$ cat src/rtl/ret_stack.sv
// Return-address stack: circular storage with occupancy, full/empty, sticky errors and flush.
// Define RET_STACK_CIRC_EN to let a push-while-full overwrite the oldest entry.
module ret_stack #(
  parameter  int WIDTH = 10,
  parameter  int DEPTH = 8,
  localparam int AW    = $clog2(DEPTH)
) (
  input  logic             clk,
  input  logic             reset,
  input  logic             push,
  input  logic             pop,
  input  logic             flush,
  input  logic             clr_err,
  input  logic [WIDTH-1:0] din,
  output logic [WIDTH-1:0] top,
  output logic [AW:0]      count,
  output logic             empty,
  output logic             full,
  output logic             overflow,
  output logic             underflow
);

  // DEPTH is a power of two, so the full count is a lone MSB
  localparam logic [AW:0] LP_FULL = {1'b1, {AW{1'b0}}};

  logic [WIDTH-1:0] r_mem [DEPTH];
  logic [AW-1:0]    r_ptr;
  logic [AW:0]      r_count;
  logic             r_ovf;
  logic             r_unf;

  logic [AW-1:0]    w_ptr_m1;
  logic [AW-1:0]    w_ptr_n;
  logic [AW:0]      w_cnt_n;
  logic [AW-1:0]    w_waddr;
  logic             w_we;
  logic             w_ovf_evt;
  logic             w_unf_evt;
  logic             w_empty;
  logic             w_full;

  assign w_empty  = (r_count == '0);
  assign w_full   = (r_count == LP_FULL);
  assign w_ptr_m1 = r_ptr - 1'b1;

  always_comb begin
    w_ptr_n   = r_ptr;
    w_cnt_n   = r_count;
    w_we      = 1'b0;
    w_waddr   = r_ptr;
    w_ovf_evt = 1'b0;
    w_unf_evt = 1'b0;
    if (flush) begin
      w_ptr_n = '0;
      w_cnt_n = '0;
    end else if (push && pop) begin
      w_we = 1'b1;
      if (w_empty) begin
        // Pop from empty is flagged, then the push lands at the base
        w_unf_evt  = 1'b1;
        w_waddr    = '0;
        w_ptr_n    = '0;
        w_ptr_n[0] = 1'b1;
        w_cnt_n    = '0;
        w_cnt_n[0] = 1'b1;
      end else begin
        w_waddr = w_ptr_m1;
      end
    end else if (push) begin
      if (!w_full) begin
        w_we    = 1'b1;
        w_ptr_n = r_ptr + 1'b1;
        w_cnt_n = r_count + 1'b1;
      end else begin
        w_ovf_evt = 1'b1;
`ifdef RET_STACK_CIRC_EN
        w_we    = 1'b1;
        w_ptr_n = r_ptr + 1'b1;
`endif
      end
    end else if (pop) begin
      if (!w_empty) begin
        w_ptr_n = w_ptr_m1;
        w_cnt_n = r_count - 1'b1;
      end else begin
        w_unf_evt = 1'b1;
      end
    end
  end

  always_ff @(posedge clk or posedge reset) begin
    if (reset) begin
      r_ptr   <= '0;
      r_count <= '0;
      r_ovf   <= 1'b0;
      r_unf   <= 1'b0;
    end else begin
      r_ptr   <= w_ptr_n;
      r_count <= w_cnt_n;
      // A fresh error in the clearing cycle keeps the flag set
      r_ovf   <= (r_ovf & ~clr_err) | w_ovf_evt;
      r_unf   <= (r_unf & ~clr_err) | w_unf_evt;
    end
  end

  always_ff @(posedge clk) begin
    if (w_we) r_mem[w_waddr] <= din;
  end

  assign top       = w_empty ? '0 : r_mem[w_ptr_m1];
  assign count     = r_count;
  assign empty     = w_empty;
  assign full      = w_full;
  assign overflow  = r_ovf;
  assign underflow = r_unf;

endmodule

$ cat config.mk
export PLATFORM = asap7
export DESIGN_NAME = ret_stack
export DESIGN_NICKNAME = d
export VERILOG_FILES = /design/src/rtl/ret_stack.sv
export SDC_FILE = /design/constraint.sdc
export NUM_CORES = 1
export LEC_CHECK = 0
export BUFFER_PORTS_ARGS = -buffer_cell BUFx2_ASAP7_75t_R
export CORE_ASPECT_RATIO = 1.5
export CORE_MARGIN = 1.5
export CORE_UTILIZATION = 52
export CORNER = BC
export DETAILED_ROUTE_END_ITERATION = 7
export PLACE_DENSITY = 0.75
export SYNTH_ARGS = -nofsm -noshare
export SYNTH_HDL_FRONTEND = slang
export SYNTH_SLANG_ARGS = --single-unit
$ cat constraint.sdc
# times in ps, capacitances in fF
create_clock -name clk -period 280 [get_ports clk]
set_input_delay 14 -clock clk [delete_from_list [all_inputs] [get_ports clk]]
set_output_delay 14 -clock clk [all_outputs]
set_load 10 [all_outputs]
==> flow_summary_export.csv, run 1 <==
group,metric,value,unit
outcome,outcome,"complete, no violations",
place,numPortBuffers,33,
critical_path,end_kind,"output pin",
power_and_ir_drop,combPwrFrac,51.8,%
grt,grt_pass1_vias,4862,
logic_synthesis,synth_top_area_cell,"DFFHQNx1",
logic_synthesis,synth-xor-area-share,0.4506,%
logic_synthesis,synth-seq-area-share,37.57,%
power_and_ir_drop,p_sw,1.190,mW
sta,drv_slew,0,
logic_synthesis,yosys.area_share.simple,12.76,%
final_layout,fill_cells,695,
drt,wl_per_cell,2.279,um
floorplanning,rows,52,
grt,grt_overflow_total,0,
sta,finalSetupTns,0,ps
floorplanning,die_w,12.55,um
sta,min_period_over_period,98.27,%
final_layout,final_core_util,60.19,%
place,place_hpwl,1.167,mm
grt,grt_max_degree,26,
drt,wl_m4,124,um
critical_path,crit_type,"reg -> out",
logic_synthesis,yosys-top-cells-area,"DFFHQNx1 (33%), OA21x2 (9.8%), AO211x2 (6.6%)",
floorplanning,die_h,17.33,um
floorplanning,core,133.4,um^2
clock_network,cts.sinks,89,
final_layout,n_antenna_cell,0,
clock_network,worstSkewPairLatency,51,ps
grt,grt_use_total,8.758,%
logic_synthesis,syn_avg_cell_area,0.1333,um^2
drt,vias,5101,
clock_network,cts.path.max_buffers,2,
power_and_ir_drop,seq_power_share,35.8,%
final_layout,nNetsFinal,607,
logic_synthesis,synth_comb_area_leader,"compound AO/OA/AOI/OAI gates",
sta,rsz0062_at_grt,"yes",
sta,max_slew_margin,74.88,%
drt,routed_via_density,7.298,
final_layout,drive_above_1_share,40.50,%
final_layout,final_cell_mix,"DFFHQNx1 (80), OA21x2 (68), INVx1 (63)",
drt,wl_m3,881,um
logic_synthesis,yosys_warnings,1,
floorplanning,start_util,53.34,%
drt,drt-m2-wl,536,um
logic_synthesis,ys_ff_latch,89,
sta,setup-violations-final,0,
critical_path,worstPathArrival,261,ps
power_and_ir_drop,p_int,1.681,mW
hold_path,min_from,"pop",
grt,grt_pass1_wl,2.473,mm
hold_path,hold_path_class,"in -> reg",
power_and_ir_drop,switching_share,41.46,%
critical_path,startpoint_type,"flop",
critical_path,path_max_fanout,9,
clock_network,root_buffer,"BUFx4",
critical_path,rr_startpoint,"r_ptr[0]",
logic_synthesis,synth_cell_types,37,
logic_synthesis,async_flop_share,10.11,%
drt,drt.antenna.violating_nets,0,
logic_synthesis,synth_ff_type,"DFFHQNx1",
sta,max_freq,3634,MHz
clock_network,cts_buffers,9,
floorplanning,dieArea,217.5,um^2
power_and_ir_drop,p_total,2.871,mW
clock_network,path_clk_slew,24,ps
sta,fin_skew,3.732,ps
critical_path,startpoint,"r_ptr[1]",
sta,finalHoldViolCount,0,
critical_path,worstPathRequired,266,ps
final_layout,area_growth,12.84,%
drt,finalWirelength,1.593,mm
sta,finalCriticalPeriod,275.2,ps
logic_synthesis,synthAdderAreaFrac,0.2868,%
final_layout,final_common_cell,"DFFHQNx1",
power_and_ir_drop,clock_power_share,12.4,%
clock_network,htreeDepth,3,
logic_synthesis,synth_top_area_share,32.77,%
clock_network,cts_tree,"built",
place,finalWeightedCongestion,0.6070,
power_and_ir_drop,ir_drop,10310,uV
logic_synthesis,synthCells,534,
floorplanning,ioPinCount,34,
drt,drt_first_pass_iters,4,
sta,tightest_slew,80.38,ps
power_and_ir_drop,p_leak,45.49,nW
logic_synthesis,synth_area,71.18,um^2
drt,drcViolationCount,0,
run,cap_violations,0,
drt,drt_iter0_drc,188,
logic_synthesis,synth-compound-area-share,38.43,%
power_and_ir_drop,p_per_area,35750,nW/um^2
## area by class of cell
cell class / instances / area (um^2) / share of cell area (%)
inverters: 65 / 2.872 / 3.576
well taps: 104 / 3.033 / 3.776
clock inverters: 6 / 1.560 / 1.942
repair buffers: 91 / 7.348 / 9.149
flip-flops and latches: 89 / 26.74 / 33.29
multi-input cells: 325 / 37.02 / 46.09
clock buffers: 10 / 1.356 / 1.688
tie cells: 9 / 0.3937 / 0.4901
## flip-flops by register name, indices dropped and copies added (netlist names)
signal     flops
count          4
overflow       1
r_mem         80
r_ptr          3
underflow      1
## path summary, 6_finish.rpt
check                      slack [ps]           to  cells past startpoint
setup reg to reg                   21  r_mem[3][7]                      8
min in group asynchronous          12     r_ptr[1]                      6
hold / removal                      1    underflow                      3
max in group asynchronous         253     count[3]                      6
hold reg to reg                    45  r_mem[7][5]                      2
setup / recovery                    5       top[3]                      8
## cell families after synthesis
family,after synthesis
buf+inv,119
simple gates,100
compound gates,222
fa+ha+maj,1
xor+xnor,2
other cells,1
flops,89
## power by group through the flow
stage	clock network, mW	registers [mW]	logic (mW)
2_1_floorplan	0	1.02	1.28
3_3_place_gp	0	1.06	1.43
3_5_place_dp	0	1.06	1.44
4_1_cts	0.355	1.03	1.47
5_1_grt	0.370	1.04	1.54
6_report	0.357	1.03	1.49
## Yosys cell counts (2+ instances only)
master / n
XOR2x2: 2
OR3x1: 19
AND3x1: 25
OR4x1: 6
BUFx6f: 7
DFFASRHQNx1: 9
AO211x2: 20
OR5x1: 2
AOI21x1: 13
OR2x2: 9
OA21x2: 68
AND5x1: 2
NOR2x1: 5
OAI21x1: 36
OAI22x1: 2
AO21x1: 45
BUFx3: 9
OA222x2: 8
AO31x2: 2
AO32x1: 2
INVx1: 64
NAND2x1: 13
DFFHQNx1: 80
AO22x1: 9
BUFx2: 38
AO221x1: 10
OA211x2: 4
AND2x2: 15
AND4x1: 2
## stage by stage
step | std cells | instance area, um^2 | worst slack [ps] | hold WS [ps]
6_report | 699 | 80.32 | 4.840 | 1.147
5_1_grt | 699 | 80.32 | -1.352 | 1.115
4_1_cts | 696 | 79.94 | 2.242 | 0.1701
3_5_place_dp | 647 | 74.55 | 27.36 | 26.78
3_3_place_gp | 647 | 74.55 | 32.04 | 27.50
2_1_floorplan | 542 | 71.53 | 40.07 | 11.14
## layer usage
layer	track usage, %	vias up	part of all wire (%)
M2	17.38	2806	34
M6	0	2	0
M1	-	1972	-
M5	2.401	2	2.8
M3	20.22	279	55
M4	1.765	40	7.8
M7	0.3135	-	0.38
## worst max-delay path, stage by stage (launching register included)
cell and delay, ps:
DFFASRHQNx1 49, BUFx3 20, BUFx3 18, NAND2x1 15
AND2x4 23, AO21x1 17, AO221x1 25, AOI21x1 11
BUFx2 27
## what timing repair did
action	4_1_cts	5_1_grt
resized for setup	0	6
hold buffers	28	2
endpoints found under the hold margin	82	3
pin swaps	0	0
endpoints found under the setup margin	10	10
setup buffers	5	1
(Power assumes the default switching activity.)
==> inputs of run 2 (changes only) <==
==> config.mk (replaced) <==
export PLATFORM = asap7
export DESIGN_NAME = ret_stack
export DESIGN_NICKNAME = d
export VERILOG_FILES = /design/src/rtl/ret_stack.sv
export SDC_FILE = /design/constraint.sdc
export NUM_CORES = 1
export LEC_CHECK = 0
export CORE_ASPECT_RATIO = 1.5
export CORE_MARGIN = 1.5
export CORE_UTILIZATION = 52
export CORNER = BC
export DETAILED_ROUTE_END_ITERATION = 7
export DONT_BUFFER_PORTS = 1
export PLACE_DENSITY = 0.73
export SYNTH_ARGS = -nofsm -noshare
export SYNTH_HDL_FRONTEND = slang
export SYNTH_SLANG_ARGS = --single-unit
==> constraint.sdc (replaced) <==
# times in ps, capacitances in fF
create_clock -name clk -period 280 [get_ports clk]
set_input_delay 42 -clock clk [delete_from_list [all_inputs] [get_ports clk]]
set_output_delay 42 -clock clk [all_outputs]
set_load 10 [all_outputs]
==> run 2 against run 1 <==
Compared with the run above: the run now ends with setup timing unresolved; cell count decreased by 2.9%; via count down 0.78%; total power increased by 5.8%; first-iteration DRC count fell by 62%; clock skew decreased by 0.66 ps; maximum frequency is 1.9% lower; final area up 0.15%; clock-buffer cell count grew 3; die area is the same; critical endpoint is now top[9]; largest cell class unchanged; largest power group unchanged.
==> flow_summary_export.csv, run 2 (same netlist as run 1, synthesis figures left out) <==
group,metric,value,unit
drt,routed_via_density,7.454,
final_layout,final_area,80.44,um^2
sta,max_freq,3565,MHz
drt,drcViolationCount,0,
sta,setup_slack,-0.5111,ps
critical_path,cp_top_family,"compound AO/OA/AOI/OAI gates",
final_layout,final_cell_mix,"DFFHQNx1 (80), OA21x2 (68), INVx1 (62)",
clock_network,cts_tree,"built",
run,cap_violations,0,
floorplanning,core,133.4,um^2
critical_path,worstPathArrival,239,ps
critical_path,r2r_slack,24,ps
final_layout,regMostFlops,"r_mem",
drt,drt_iter0_drc,72,
clock_network,root_buffer,"BUFx4",
drt,wl_per_cell,2.408,um
clock_network,worstSkewPairLatency,49,ps
critical_path,cp_common_cell,"BUFx6f",
grt,grt_overflow_total,0,
sta,min_period_over_period,100.2,%
floorplanning,die_h,17.33,um
final_layout,final_common_cell,"DFFHQNx1",
place,place_hpwl,1.126,mm
sta,drv_slew,0,
power_and_ir_drop,ir_drop,10630,uV
sta,finalHoldViolCount,0,
critical_path,crit_path_max_incr_delay,49,ps
final_layout,largest_reg_flops,80,
grt,grt_max_degree,25,
critical_path,startpoint_type,"flop",
final_layout,drive_above_1_share,39.48,%
sta,tightest_slew,84.91,ps
place,numPortBuffers,0,
critical_path,cp_num_buf_inv,2,
critical_path,worstPathCellList,"BUFx6f > BUFx6f > AND3x4 > AO21x1 > AO221x1 > AOI21x1",
sta,finalCriticalPeriod,280.5,ps
critical_path,path_max_fanout,13,
sta,finalSetupTns,-0.5111,ps
outcome,violations,"setup timing",
clock_network,cts_buffers,9,
critical_path,worstPathRequired,238,ps
final_layout,final_core_util,60.28,%
floorplanning,die_w,12.55,um
floorplanning,start_util,53.34,%
floorplanning,rows,52,
place,placed_area,73.54,um^2
floorplanning,ioPinCount,34,
floorplanning,dieArea,217.5,um^2
sta,rsz0062_at_grt,"yes",
hold_path,hold_path_class,"in -> reg",
critical_path,end_kind,"output pin",
clock_network,cts.sinks,89,
sta,setup-violations-final,1,
grt,grt_pass1_wl,2.408,mm
grt,grt_use_total,8.579,%
drt,drt.antenna.violating_nets,0,
power_and_ir_drop,p_leak,47.11,nW
drt,drt_first_pass_iters,4,
clock_network,htreeDepth,3,
sta,max_slew_margin,73.46,%
critical_path,crit_type,"reg -> out",
drt,finalWirelength,1.635,mm
final_layout,fill_cells,676,
grt,grt_pass1_vias,4580,
sta,fin_skew,3.075,ps
power_and_ir_drop,p_per_area,37770,nW/um^2
outcome,outcome,"complete, but fails checks",
clock_network,cts.path.max_buffers,2,
drt,vias,5061,
final_layout,n_antenna_cell,0,
final_layout,nNetsFinal,587,
final_layout,area_growth,13.01,%
place,finalWeightedCongestion,0.5430,
critical_path,slowest_stage,"DFFASRHQNx1",
clock_network,path_clk_slew,24,ps
run 2: cell types whose count changed in the layout (fill, tap and decap cells not counted), sizes merged:
cell | before | now
BUF | 101 | 81
OR2 | 9 | 10
NAND2 | 13 | 14
INV | 67 | 66
AND2 | 15 | 16
CKINVDC | 4 | 2
run 2: what timing repair did:
action                                 4_1_cts  5_1_grt
setup endpoints to repair                   10        9
pin swaps                                    2        8
endpoints found under the hold margin       41       10
setup buffers                                4        7
gates resized for setup                     11        5
hold buffers                                16        8
cloned                                       1        3
run 2: path summary, 6_finish.rpt:
check	start	end	depth (start not counted)
setup / recovery	r_ptr[0]	top[9]	6
hold / removal	din[0]	r_mem[0][0]	2
setup reg to reg	r_ptr[0]	r_mem[3][6]	8
hold reg to reg	r_mem[4][6]	r_mem[4][6]	2
max in group asynchronous	reset	r_ptr[0]	2
min in group asynchronous	reset	count[3]	2
run 2: through the flow:
| stage | hold slack (ps) | power (mW) | worst slack (ps) | cells |
|---|---|---|---|---|
| 2_1_floorplan | 39.14 | 2.306 | 31.13 | 542 |
| 3_3_place_gp | 42.74 | 2.529 | 33.72 | 624 |
| 3_5_place_dp | 42.81 | 2.544 | 31.74 | 624 |
| 4_1_cts | 0.1255 | 2.989 | 0.2685 | 661 |
| 5_1_grt | 0.09198 | 3.112 | -5.216 | 679 |
| 6_report | 1.078 | 3.038 | -0.5111 | 679 |
run 2: report_power, final:
group	total (mW)	internal (mW)	switching, mW
Sequential	1.02	0.875	0.148
Combinational	1.59	0.736	0.855
Clock	0.424	0.234	0.190
run 2: routing by layer:
layer	routed length (um)	vias up	global-route usage [%]
M6	0	0	0
M5	44	0	2.639
M2	571	2767	17.58
M3	870	319	18.84
M1	-	1935	-
M7	0	-	0
M4	148	40	2.336
run 2: final cells by class:
class / count / area, um^2 / share of cell area (%)
Tie cell: 9 / 0.3937 / 0.4894
Clock inverter: 3 / 0.7727 / 0.9607
Multi-Input combinational cell: 328 / 37.84 / 47.04
Tap cell: 104 / 3.033 / 3.770
Inverter: 65 / 2.901 / 3.607
Timing Repair Buffer: 68 / 6.459 / 8.030
Sequential cell: 89 / 26.74 / 33.24
Clock buffer: 13 / 2.304 / 2.864
